File: config.mk
export PLATFORM = asap7
export DESIGN_NAME = bank_row_writer
export DESIGN_NICKNAME = d
export VERILOG_FILES = /design/src/rtl/data_router_pkg.sv /design/src/rtl/bank_ptr_ctrl.sv /design/src/rtl/bank_row_writer.sv
export SDC_FILE = /design/constraint.sdc
export NUM_CORES = 1
export LEC_CHECK = 0
export ABC_AREA = 1
export BUFFER_PORTS_ARGS = -buffer_cell BUFx2_ASAP7_75t_R
export CELL_PAD_IN_SITES_DETAIL_PLACEMENT = 2
export CELL_PAD_IN_SITES_GLOBAL_PLACEMENT = 2
export CORE_UTILIZATION = 37
export CORNER = BC
export DETAILED_ROUTE_END_ITERATION = 12
export PLACE_DENSITY_LB_ADDON = 0.1
export SLEW_MARGIN = 20
export SYNTH_ARGS = -nofsm -noshare
export SYNTH_HDL_FRONTEND = slang
export SYNTH_SLANG_ARGS = --single-unit
File: constraint.sdc
# times in ps, capacitances in fF
create_clock -name clk -period 220 [get_ports clk]
set_input_delay 11 -clock clk [delete_from_list [all_inputs] [get_ports clk]]
set_output_delay 11 -clock clk [all_outputs]
set_load 5 [all_outputs]
File: src/rtl/data_router_pkg.sv
// rtl/data_router_pkg.sv - shared bank index type, limits and wrapping pointer helper
package data_router_pkg;

  localparam int BANK_W  = 2;
  localparam int MAX_POY = 4;

  typedef logic [BANK_W-1:0] bank_idx_t;

  // Advance a bank pointer by one, wrapping from poy-1 back to 0 by comparison
  function automatic bank_idx_t next_bank(input bank_idx_t ptr, input int unsigned poy);
    if (ptr == bank_idx_t'(poy - 1)) begin
      return '0;
    end
    return ptr + bank_idx_t'(1);
  endfunction

endpackage

File: src/rtl/bank_ptr_ctrl.sv
// rtl/bank_ptr_ctrl.sv - write/read bank pointers, column counter and row occupancy
module bank_ptr_ctrl
  import data_router_pkg::*;
#(
  parameter int POY  = 3,
  parameter int BUFW = 32,
  localparam int COL_W = $clog2(BUFW)
) (
  input  logic             clk,
  input  logic             rst_n,
  input  logic             clr,
  input  logic             in_valid,
  input  logic             out_ready,
  output logic             in_ready,
  output logic             wr_en,
  output bank_idx_t        wr_bank,
  output logic [COL_W-1:0] wr_col,
  output bank_idx_t        rd_bank,
  output logic             out_valid,
  output logic [2:0]       occ
);

  typedef logic [COL_W-1:0] col_t;

  bank_idx_t  wr_bank_q, wr_bank_d;
  bank_idx_t  rd_bank_q, rd_bank_d;
  col_t       col_q, col_d;
  logic [2:0] occ_q, occ_d;

  logic accept;
  logic row_done;
  logic pop;

  // Handshake decode and next-state for pointers, column and occupancy
  always_comb begin
    in_ready  = rst_n && !clr && (occ_q < 3'(POY));
    out_valid = (occ_q != 3'd0);
    accept    = in_valid && in_ready;
    row_done  = accept && (col_q == col_t'(BUFW - 1));
    pop       = out_valid && out_ready && !clr;

    wr_bank_d = wr_bank_q;
    rd_bank_d = rd_bank_q;
    col_d     = col_q;
    occ_d     = occ_q;

    if (clr) begin
      wr_bank_d = '0;
      rd_bank_d = '0;
      col_d     = '0;
      occ_d     = '0;
    end else begin
      if (accept) begin
        if (row_done) begin
          col_d     = '0;
          wr_bank_d = next_bank(wr_bank_q, POY);
        end else begin
          col_d = col_q + col_t'(1);
        end
      end
      if (pop) begin
        rd_bank_d = next_bank(rd_bank_q, POY);
      end
      case ({row_done, pop})
        2'b10:   occ_d = occ_q + 3'd1;
        2'b01:   occ_d = occ_q - 3'd1;
        default: occ_d = occ_q;
      endcase
    end
  end

  // Pointer and counter registers
  always_ff @(posedge clk or negedge rst_n) begin
    if (!rst_n) begin
      wr_bank_q <= '0;
      rd_bank_q <= '0;
      col_q     <= '0;
      occ_q     <= '0;
    end else begin
      wr_bank_q <= wr_bank_d;
      rd_bank_q <= rd_bank_d;
      col_q     <= col_d;
      occ_q     <= occ_d;
    end
  end

  assign wr_en   = accept;
  assign wr_bank = wr_bank_q;
  assign wr_col  = col_q;
  assign rd_bank = rd_bank_q;
  assign occ     = occ_q;

endmodule

File: src/rtl/bank_row_writer.sv
// rtl/bank_row_writer.sv - packs a word stream into rows held in circular banks
module bank_row_writer
  import data_router_pkg::*;
#(
  parameter int DW   = 1,
  parameter int POY  = 3,
  parameter int BUFW = 32
) (
  input  logic          clk,
  input  logic          rst_n,
  input  logic          clr,
  input  logic          in_valid,
  output logic          in_ready,
  input  logic [DW-1:0] in_data,
  output logic [DW-1:0] bank_data [POY][BUFW],
  output logic [1:0]    bank,
  output logic          out_valid,
  input  logic          out_ready,
  output logic [2:0]    occupancy
);

  localparam int COL_W = $clog2(BUFW);
  typedef logic [COL_W-1:0] col_t;

  if (POY < 2 || POY > MAX_POY || BUFW < 2) begin : g_bad_params
    $error("bank_row_writer: POY must be 2..MAX_POY and BUFW at least 2");
  end

  logic       wr_en;
  bank_idx_t  wr_bank;
  col_t       wr_col;
  bank_idx_t  rd_bank;
  logic [2:0] occ;

  logic [DW-1:0] mem_q [POY][BUFW];
  logic [DW-1:0] mem_d [POY][BUFW];

  bank_ptr_ctrl #(
    .POY  (POY),
    .BUFW (BUFW)
  ) u_ptr (
    .clk       (clk),
    .rst_n     (rst_n),
    .clr       (clr),
    .in_valid  (in_valid),
    .out_ready (out_ready),
    .in_ready  (in_ready),
    .wr_en     (wr_en),
    .wr_bank   (wr_bank),
    .wr_col    (wr_col),
    .rd_bank   (rd_bank),
    .out_valid (out_valid),
    .occ       (occ)
  );

  // Write decode: only the addressed word of the bank being filled changes
  always_comb begin
    mem_d = mem_q;
    for (int b = 0; b < POY; b++) begin
      for (int c = 0; c < BUFW; c++) begin
        if (wr_en && (wr_bank == bank_idx_t'(b)) && (wr_col == col_t'(c))) begin
          mem_d[b][c] = in_data;
        end
      end
    end
  end

  // Row storage; cleared only by reset, never by clr
  always_ff @(posedge clk or negedge rst_n) begin
    if (!rst_n) begin
      for (int b = 0; b < POY; b++) begin
        for (int c = 0; c < BUFW; c++) begin
          mem_q[b][c] <= '0;
        end
      end
    end else begin
      mem_q <= mem_d;
    end
  end

  assign bank_data = mem_q;
  assign bank      = rd_bank;
  assign occupancy = occ;

endmodule
# == Word-level counts from Yosys, hierarchy flattened ==
# Index checks and enable logic that the tools add are counted.
# totals
reg_bits,108
n_memories,0
output_inout_bits,103
elab_cells,277
latch_bits,0
romBits,0
ram_bits,0
# classes
n_div,0
addsub,5
eq_ne,36
n_shift,0
multipliers,0
mux,21
order_cmp,1
n_reduce_logical,114
n_bitwise,0
# ops
op,count
1-bit logical AND,105
"5-bit == test, second input constant",16
"5-bit by 4-bit == test with 1-bit output, second input constant",8
"5-bit by 3-bit == test with 1-bit output, second input constant",4
2-bit two-way mux,9
5-bit two-way mux,3
"5-bit by 2-bit == test with 1-bit output, second input constant",2
1-bit two-way mux,7
"2-bit == test, second input constant",3
3-bit case mux with 2 select lines,1
2-bit nonzero test,3
3-bit nonzero test,2
"5-bit by 1-bit adder with 5-bit output, second input constant",1
"5-bit by 1-bit == test with 1-bit output, second input constant",1
5-bit zero test,1
"2-bit by 1-bit adder with 2-bit output, second input constant",2
"2-bit by 1-bit == test with 1-bit output, second input constant",2
"3-bit by 1-bit adder with 3-bit output, second input constant",1
"3-bit by 2-bit < comparator with 1-bit output, second input constant",1
3-bit two-way mux,1
"3-bit by 1-bit subtractor with 3-bit output, second input constant",1
2-bit zero test,1
2-bit AND reduction,1
1-bit zero test,1

# == Longest topological paths before layout ==
# Gate-level depths: netlist (run 1).
# logic_depth
ltp_word,12
ltp_mapped,11
mapped_depth_nobuf,10

# == By module ==
# Synthesis (run 1) repeated with hierarchy kept, for this count alone.
# hier_totals
hier_cells,714
hier_area_um2,106.099
# by_module_without_submodules
mod,seq_area_each_um2,cells_per_inst,n_inst,area_per_inst_um2
bank_row_writer,36.392,621,1,92.904
bank_ptr_ctrl,4.549,93,1,13.195

# == Worst setup path before layout (run 1) ==
# Ideal clock, no wire load.
# synth_timing
path_kind,reg-to-reg
start,"reg u_ptr.col_q[0], in the netlist u_ptr.wr_col[0]"
end,"reg u_ptr.occ_q[2], in the netlist u_ptr.occ[2]"
t_arrival_ps,193.8
synth_period_minus_slack_ps,208.6
stages_incl_launch_ff,10
setup_slack_ps,11.4
path_cell_list,DFFASRHQNx1 > BUFx6f > NOR2x2 > NAND2x2 > NOR2x2 > NAND2x2 > NOR2x2 > AOI21x1 > NOR3x1 > NOR2x2
# synth_via
elab_chain_cells,5
word_cells_on_any_way,7
# synth_rtl
element,line_no,text
"start, declared",bank_ptr_ctrl.sv:27,"col_t col_q, col_d;"
"start signal, assigned",bank_ptr_ctrl.sv:82,col_q <= col_d;
5-bit == test (*),bank_ptr_ctrl.sv:39,row_done = accept && (col_q == col_t'(BUFW - 1));
1-bit logical AND (*),bank_ptr_ctrl.sv:39,
2-bit by 1-bit == test with 1-bit output or 2-bit == test (tied branches),bank_ptr_ctrl.sv:64,"case ({row_done, pop})"
3-bit case mux with 2 select lines,bank_ptr_ctrl.sv:64,
3-bit two-way mux,bank_ptr_ctrl.sv:47,if (clr) begin
"end signal, assigned",bank_ptr_ctrl.sv:78,occ_q <= '0;
"end signal, assigned",bank_ptr_ctrl.sv:83,occ_q <= occ_d;
"end, declared",bank_ptr_ctrl.sv:28,"logic [2:0] occ_q, occ_d;"
# Every way passes the cells marked *; elsewhere a longest branch is shown, timed or not.
# A chain may end at the register's enable or synchronous reset.

# == Worst setup path in the final report (run 1) ==
# layout_timing
start,"reg u_ptr.occ_q[0], in the netlist u_ptr.occ[0]"
end,"reg u_ptr.occ_q[2], in the netlist u_ptr.occ[2]"
# layout_via
elab_chain_cells,7
word_cells_on_any_way,14
# layout_rtl
element,line_no,text
3-bit by 2-bit < comparator with 1-bit output,bank_ptr_ctrl.sv:36,in_ready = rst_n && !clr && (occ_q < 3'(POY));
1-bit logical AND,bank_ptr_ctrl.sv:36,
1-bit logical AND,bank_ptr_ctrl.sv:38,accept = in_valid && in_ready;
1-bit logical AND,bank_ptr_ctrl.sv:39,
2-bit by 1-bit == test with 1-bit output or 2-bit == test (tied branches),bank_ptr_ctrl.sv:64,
3-bit case mux with 2 select lines,bank_ptr_ctrl.sv:64,
3-bit two-way mux,bank_ptr_ctrl.sv:47,
# Several ways; a longest one is shown, not always the timed one.

==> results.yml, run 1 <==
setup_path:
  r2r.worst_path.cells: 9
  worstPathArrival_ps: 253
  slowest_stage: "DFFASRHQNx1"
  crit_chain: "NAND2x1 > OAI21x1 > NOR2x1 > OAI21x1 > NAND2x1 > NAND2x1 > OAI21x1 > NAND2x1 > NOR2x2"
  crit_fanout: 5
  timing.reg2reg.setup_slack_ps: 7
  reg2reg_from: "u_ptr.occ[0]"
  required_ps: 260
  worstReg2RegEnd: "u_ptr.occ[2]"
  path_class: "register to register"
  critPathCaptureType: "register"
  crit_buf_inv: 0
  worst_path_most_repeated_cell: "NAND2x1"
  start_kind: "register"
  cpPeakStageDelay_ps: 56
  crit_family: "simple AND/OR/NAND/NOR gates"
sta:
  fin_ws_ps: 7.08
  rsz0062_at_grt: "true"
  tns_ps: 0
  worst_pin_slew_ps: 161
  hold_violations: 0
  skew_ps: 3.64
  period_share_pct: 96.8
  max_freq_mhz: 4700
  slew_violations: 0
  fin_crit_ps: 213
  setup_viol: 0
  slew_headroom_pct: 49.7
power_and_ir_drop:
  p_comb_share_pct: 25.8
  p_leak_nw: 49.9
  p_sw_share_pct: 42.0
  peakVddDrop_mv: 3.91
  p_clk_share_pct: 34.7
  power_density_nw_per_um2: 11400
  p_sw_mw: 0.485
  p_int_mw: 0.671
  p_seq_share_pct: 39.5
yosys:
  synth_cell_types: 26
  syn_avg_cell_area_sq_um: 0.133
  async_flop_share_pct: 100
  synth-main-ff-cell: "DFFASRHQNx1"
  synthesis.instances: 634
  synth-seq-cells: 108
  ys_seq_area_share_pct: 48.5
  netlist_area_sq_um: 84.4
  yosysWarningCount: 1
floorplan:
  initial_core_util_pct: 37.7
  dieArea_sq_um: 292
  io_pins: 109
  rows: 55
  fp.dieH_um: 17.1
  coreArea_sq_um: 224
  die_w_um: 17.1
routing:
  finalWirelength_um: 1980
  drt_iter0_drc: 87
  wl_per_cell_um: 2.03
  drt_pass1_iterations: 2
  drt-m2-wl_um: 793
  drtAntennaViolNets: 0
  via_count: 6046
  m3_length_um: 1020
  top_layer: "M5"
  drc: 0
  vias_per_cell: 6.21
  wl_m4_um: 100
clocking:
  ctsHtreeMaxLevel: 3
  cts_buffers: 9
  cts_tree: "built"
  clkTransAtPathRegs_ps: 24
  ctsRootBufferMaster: "BUFx4"
  clock_latency_ps: 50
  numClockSinks: 108
  clockBufferDepth: 2
global_routing:
  grt.overflow.total: 0
  grt_max_degree: 63
  grt_first_pass_wirelength_um: 3150
  grt.total_usage_pct: 8.34
  grt_pass1_vias: 6138
finish:
  layout-drive-gt1-share_pct: 19.9
  n_antenna_cell: 0
  final_nets: 865
  area_growth_pct: 20.1
  fillers: 1485
  final_cells: 974
  final_cell_mix: "BUFx2, NAND2x1, INVx1"
  layout_commonest_cell: "BUFx2"
run_status:
  status: "finished, final reports clean"
placed_design:
  io_buffers: 108
  post-place-ws_ps: 5.64
  place.gp.congestion: 0.558
  dp_hpwl_um: 1470
  place_inst: 946
min_path:
  min_path_type: "primary input to async pin"
flow_run:
  maxCapViolations: 0
per-stage QoR:
stage | instance area [sq um] | hold WS (ps) | total power, mW | utilization (%)
6_report | 101 | 5.14 | 1.16 | 45.3
5_1_grt | 101 | 3.45 | 1.20 | 45.3
4_1_cts | 101 | 2.77 | 1.16 | 45.2
3_5_place_dp | 98.8 | 27.9 | 0.765 | 44.2
3_3_place_gp | 98.8 | 27.8 | 0.761 | 44.2
2_1_floorplan | 89.1 | -5.90 | 0.699 | -
routing by layer:
layer,track usage (%),vias to the layer above
M6,0,0
M3,18.0,245
M1,-,2296
M4,1.82,69
M5,2.51,0
M2,18.2,3436
M7,0,-
power by group through the flow:
stage	clock, mW	combinational [mW]	sequential, mW
5_1_grt	0.430	0.313	0.459
6_report	0.401	0.298	0.457
4_1_cts	0.408	0.297	0.457
3_3_place_gp	0	0.290	0.471
3_5_place_dp	0	0.293	0.472
2_1_floorplan	0	0.229	0.471
state kept, by name (all words and copies together), names as in the netlist:
register,count
u_ptr.occ,3
bank_data,96
u_ptr.wr_col,5
u_ptr.rd_bank,2
u_ptr.wr_bank,2
area by class of cell:
class / instances / area, sq um / share of cell area, %
well taps: 110 / 3.21 / 3.16
repair buffers: 141 / 10.9 / 10.8
tie cells: 108 / 4.72 / 4.66
inverters: 113 / 5.00 / 4.93
clock buffers: 11 / 1.17 / 1.15
flip-flops and latches: 108 / 40.9 / 40.4
clock inverters: 5 / 0.437 / 0.432
multi-input cells: 378 / 35.0 / 34.5
worst max path at each step:
stage	cells after the start	end	slack, ps	start
floorplan	9	u_ptr.occ[2]	11	u_ptr.wr_col[0]
global placement	8	u_ptr.occ[2]	11	u_ptr.wr_col[2]
detailed placement	8	u_ptr.occ[2]	6	u_ptr.wr_col[2]
CTS	8	u_ptr.occ[2]	2	u_ptr.wr_col[2]
global route	9	u_ptr.occ[2]	-3	u_ptr.occ[0]
finish	9	u_ptr.occ[2]	7	u_ptr.occ[0]
worst min-delay path, delay by kind of cell:
kind	cells	cell delay (ps)
buffers and inverters	3	73
cell families (layout without fill, tap and decap cells):
kind of cell / after synthesis / after routing / share of synthesized area, %
xor+xnor: 2 / 2 / 0.380
flops: 108 / 108 / 48.5
other cells: 1 / 108 / 0.0518
buf+inv: 147 / 270 / 9.99
simple gates: 263 / 263 / 28.9
compound gates: 113 / 113 / 12.1
timing repair:
action	CTS	global route
setup endpoints to repair	0	5
gates resized for setup	0	2
endpoints found under the hold margin	66	0
setup buffers	0	2
hold buffers	10	0
cells in the mapped netlist (4+ instances only):
cell type	instances	area (sq um)
NOR2x1	103	9.01
AND4x1	14	1.43
DFFASRHQNx1	108	40.9
BUFx6f	12	1.75
NOR2x2	5	0.729
BUFx2	17	1.24
AND3x1	9	0.787
INVx1	112	4.90
AND5x1	12	1.40
NAND2x1	112	9.80
AO21x1	100	8.75
AO32x1	4	0.467
OAI21x1	5	0.583
BUFx3	4	0.350
Note: power is estimated with default switching activity, not from simulation.
==> run 2, diff against run 1 <==
==> constraint.sdc (replaced) <==
# times in ps, capacitances in fF
create_clock -name clk -period 220 [get_ports clk]
set_input_delay 0 -clock clk [delete_from_list [all_inputs] [get_ports clk]]
set_output_delay 0 -clock clk [all_outputs]
set_load 5 [all_outputs]
==> run 2 against run 1 <==
- the run now ends with negative hold slack unresolved
- wire length is 1.6% higher
- critical path depth stayed put
- via count is 0.83% higher
- sequential share of layout area is 0.093 points lower
- core utilization is 0.10 points higher
- total power is 1.1% higher
- worst hold slack worse by 10 ps
- critical endpoint unchanged
==> results.yml, run 2 (synthesis results as in run 1) <==
run_status:
  status: "finished with violations"
  violations: "negative hold slack"
setup_path:
  worstPathArrival_ps: 255
  r2r.worst_path.cells: 9
  start_kind: "register"
  timing.reg2reg.setup_slack_ps: 6
  critPathCaptureType: "register"
  crit_fanout: 5
  path_class: "register to register"
  required_ps: 260
finish:
  final_nets: 869
  n_antenna_cell: 0
  final_cell_mix: "BUFx2, NAND2x1, INVx1"
  largest_reg_flops: 96
  final_cells: 978
  layout_commonest_cell: "BUFx2"
  area_growth_pct: 20.4
  layout-drive-gt1-share_pct: 20.3
  fillers: 1561
clocking:
  cts_buffers: 9
  clkTransAtPathRegs_ps: 24
  clock_latency_ps: 51
  clockBufferDepth: 2
  cts_tree: "built"
  ctsRootBufferMaster: "BUFx4"
  numClockSinks: 108
  ctsHtreeMaxLevel: 3
power_and_ir_drop:
  p_clk_share_pct: 35.2
  p_seq_share_pct: 39.1
  p_comb_share_pct: 25.6
  p_sw_share_pct: 41.8
  finalPower_mw: 1.17
  power_density_nw_per_um2: 11500
  p_leak_nw: 50.0
  p_int_mw: 0.681
  peakVddDrop_mv: 3.67
  p_sw_mw: 0.488
global_routing:
  grt.total_usage_pct: 8.35
  grt_max_degree: 60
  grt.overflow.total: 0
  grt_pass1_vias: 6109
  grt_first_pass_wirelength_um: 3160
sta:
  worst_pin_slew_ps: 173
  fin_ws_ps: 5.96
  slew_headroom_pct: 45.8
  setup_viol: 0
  hold_violations: 2
  period_share_pct: 97.3
  tns_ps: 0
  fin_crit_ps: 214
  slew_violations: 0
  max_freq_mhz: 4670
  skew_ps: 3.65
  rsz0062_at_grt: "true"
  whs_ps: -5.04
floorplan:
  dieArea_sq_um: 292
  die_w_um: 17.1
  initial_core_util_pct: 37.7
  fp.dieH_um: 17.1
  rows: 55
  coreArea_sq_um: 224
  io_pins: 109
min_path:
  min_path_type: "primary input to async pin"
flow_run:
  maxCapViolations: 0
routing:
  via_count: 6096
  wl_per_cell_um: 2.05
  vias_per_cell: 6.23
  drt_iter0_drc: 157
  drt_pass1_iterations: 2
  finalWirelength_um: 2010
  drc: 0
  drtAntennaViolNets: 0
placed_design:
  io_buffers: 108
  place.gp.congestion: 0.555
  place_inst: 946
  dp_hpwl_um: 1460
  post-place-ws_ps: 5.87
==> run 2: power by group through the flow <==
| stage | Combinational (mW) | Clock (mW) | Sequential, mW |
|---|---|---|---|
| global route | 0.314 | 0.439 | 0.459 |
| finish | 0.300 | 0.411 | 0.457 |
| global placement | 0.289 | 0 | 0.471 |
| detailed placement | 0.293 | 0 | 0.472 |
| CTS | 0.298 | 0.420 | 0.457 |
| floorplan | 0.229 | 0 | 0.471 |
==> run 2: area by class of cell <==
cell class | count | area, sq um | area share, %
clock buffers | 11 | 1.22 | 1.21
clock inverters | 5 | 0.423 | 0.416
inverters | 113 | 5.00 | 4.92
multi-input cells | 378 | 35.0 | 34.4
flip-flops and latches | 108 | 40.9 | 40.3
well taps | 110 | 3.21 | 3.16
tie cells | 108 | 4.72 | 4.65
repair buffers | 145 | 11.1 | 10.9
==> run 2: final timing paths <==
path                               start            end
min in group clk                 in_data  bank_data[26]
max                         u_ptr.occ[0]   u_ptr.occ[2]
max in group asynchronous          rst_n  bank_data[37]
max reg2reg                 u_ptr.occ[0]   u_ptr.occ[2]
min                                rst_n  bank_data[57]
min reg2reg                bank_data[84]  bank_data[84]
==> run 2: worst max-delay path, stage by stage (launching register included) <==
cell and delay (ps):
DFFASRHQNx1 56, NAND2x1 28, OAI21x1 15, NOR2x1 27, OAI21x1 19, NAND2x1 13, NAND2x1 11, OAI21x1 12
NAND2x1 13, NOR2x2 7
==> run 2: repair_timing <==
item | in CTS | in global routing
setup endpoints to repair | 0 | 6
endpoints found under the hold margin | 120 | 0
gates resized for setup | 0 | 2
hold buffers | 13 | 0
setup buffers | 0 | 3
==> run 2: routing by layer <==
metal	vias up	global-route usage, %	routed length, um
M6	0	0	0
M7	-	0	0
M2	3462	18.5	807
M1	2304	-	-
M4	69	1.82	110
M5	0	2.67	64
M3	261	17.6	1030
==> run 2: through the flow <==
stage / area, sq um / utilization (%)
after global routing: 102 / 45.4
final: 102 / 45.4
after floorplan: 89.1 / -
after global placement: 98.7 / 44.1
after detailed placement: 98.7 / 44.1
after CTS: 101 / 45.3
==> run 3, diff against run 2 <==
- HOLD_SLACK_MARGIN: unset -> 8.0
==> run 3 against run 2 <==
- the run now ends clean
- total power up 0.16%
- sequential share of layout area down 0.12 points
- clock skew up 0.34 ps
- die area unchanged
- global-route usage about the same
- final area up 0.30%
- count of clock-buffer cells in the layout unchanged
- worst hold slack better by 19 ps
- critical path depth down 2
- largest power group unchanged
==> results.yml, run 3 (synthesis results as in run 1) <==
run_status:
  status: "finished, final reports clean"
clocking:
  numClockSinks: 108
  ctsRootBufferMaster: "BUFx4"
  clock_latency_ps: 51
  clkTransAtPathRegs_ps: 23
  cts_tree: "built"
  cts_buffers: 9
  clockBufferDepth: 2
  ctsHtreeMaxLevel: 3
sta:
  whs_ps: 13.9
  rsz0062_at_grt: "true"
  setup_viol: 0
  hold_violations: 0
  fin_crit_ps: 212
  slew_violations: 0
  fin_ws_ps: 8.29
  max_freq_mhz: 4720
  period_share_pct: 96.2
  tns_ps: 0
  slew_headroom_pct: 48.0
  skew_ps: 3.98
  worst_pin_slew_ps: 166
min_path:
  min_delay_path_depth: 5
  min_path_type: "primary input to register"
routing:
  finalWirelength_um: 2010
  vias_per_cell: 6.24
  wl_m4_um: 111
  top_layer: "M5"
  drt_iter0_drc: 149
  drc: 0
  drtAntennaViolNets: 0
  via_count: 6126
  drt_pass1_iterations: 4
  m3_length_um: 1030
  wl_per_cell_um: 2.04
  drt-m2-wl_um: 804
floorplan:
  rows: 55
  io_pins: 109
  die_w_um: 17.1
  coreArea_sq_um: 224
  dieArea_sq_um: 292
  fp.dieH_um: 17.1
  initial_core_util_pct: 37.7
finish:
  final_cell_mix: "BUFx2, NAND2x1, INVx1"
  finalInstanceArea_sq_um: 102
  layout_commonest_cell: "BUFx2"
  final_cells: 982
  layout-drive-gt1-share_pct: 20.6
  largest_reg_flops: 96
  fillers: 1557
  final_nets: 873
  area_growth_pct: 20.8
  post-route-util_pct: 45.5
  n_antenna_cell: 0
setup_path:
  r2r.worst_path.cells: 7
  worstPathArrival_ps: 250
  critPathCaptureType: "register"
  path_class: "register to register"
  required_ps: 258
  start_kind: "register"
  crit_fanout: 19
power_and_ir_drop:
  power_density_nw_per_um2: 11500
  p_sw_share_pct: 41.7
  p_sw_mw: 0.488
  p_comb_share_pct: 25.7
  peakVddDrop_mv: 3.52
  p_leak_nw: 50.3
  p_clk_share_pct: 35.2
  p_int_mw: 0.682
  finalPower_mw: 1.17
  p_seq_share_pct: 39.1
placed_design:
  placed_cell_area_sq_um: 98.7
  place_inst: 946
  dp_hpwl_um: 1460
  post-place-ws_ps: 5.87
  place.gp.congestion: 0.555
  io_buffers: 108
global_routing:
  grt_first_pass_wirelength_um: 3170
  grt.overflow.total: 0
  grt_max_degree: 60
  grt_pass1_vias: 6119
  grt.total_usage_pct: 8.36
flow_run:
  maxCapViolations: 0
==> run 3: cell types whose count changed in the layout (fill, tap and decap cells not counted), sizes merged <==
cell	delta
BUF	+4
==> run 3: power by group through the flow <==
stage                     Combinational, mW  Clock (mW)  Sequential, mW
after floorplan                       0.229           0           0.471
after detailed placement              0.293           0           0.472
after global routing                  0.316       0.438           0.459
final                                 0.301       0.412           0.457
after CTS                             0.302       0.420           0.457
after global placement                0.289           0           0.471
==> run 3: routing by layer <==
| metal | up-vias | GRT usage [%] |
|---|---|---|
| M1 | 2312 | - |
| M2 | 3488 | 18.6 |
| M3 | 255 | 17.6 |
| M4 | 71 | 1.82 |
| M5 | 0 | 2.67 |
| M6 | 0 | 0 |
| M7 | - | 0 |
==> run 3: cell type report <==
| cell class | count | area [sq um] | share of cell area [%] |
|---|---|---|---|
| sequential | 108 | 40.9 | 40.2 |
| multi-input combinational | 378 | 35.0 | 34.3 |
| timing repair buffer | 149 | 11.4 | 11.2 |
| inverter | 113 | 5.00 | 4.91 |
| tie | 108 | 4.72 | 4.64 |
| tap | 110 | 3.21 | 3.15 |
| clock buffer | 11 | 1.22 | 1.20 |
| clock inverter | 5 | 0.423 | 0.415 |
==> run 3: critical path: stages, from the launching register on <==
cell,delay [ps]
DFFASRHQNx1,56
OAI21x1,18
NOR3x2,22
AND3x1,27
BUFx4f,25
NAND2x1,16
NOR2x1,10
AO21x1,13
==> run 3: final timing paths <==
path | slack (ps) | to | startpoint
max in group asynchronous | 160 | bank_data[37] | rst_n
min | 14 | bank_data[26] | in_data
max | 8 | bank_data[20] | u_ptr.occ[0]
max reg2reg | 8 | bank_data[20] | u_ptr.occ[0]
min in group asynchronous | 16 | bank_data[27] | rst_n
min reg2reg | 48 | bank_data[84] | bank_data[84]
==> run 3: timing repair <==
action	4_1_cts	5_1_grt
resized for setup	0	3
hold endpoints to repair	126	0
endpoints found under the setup margin	0	13
hold buffers	18	0
setup buffers	0	2
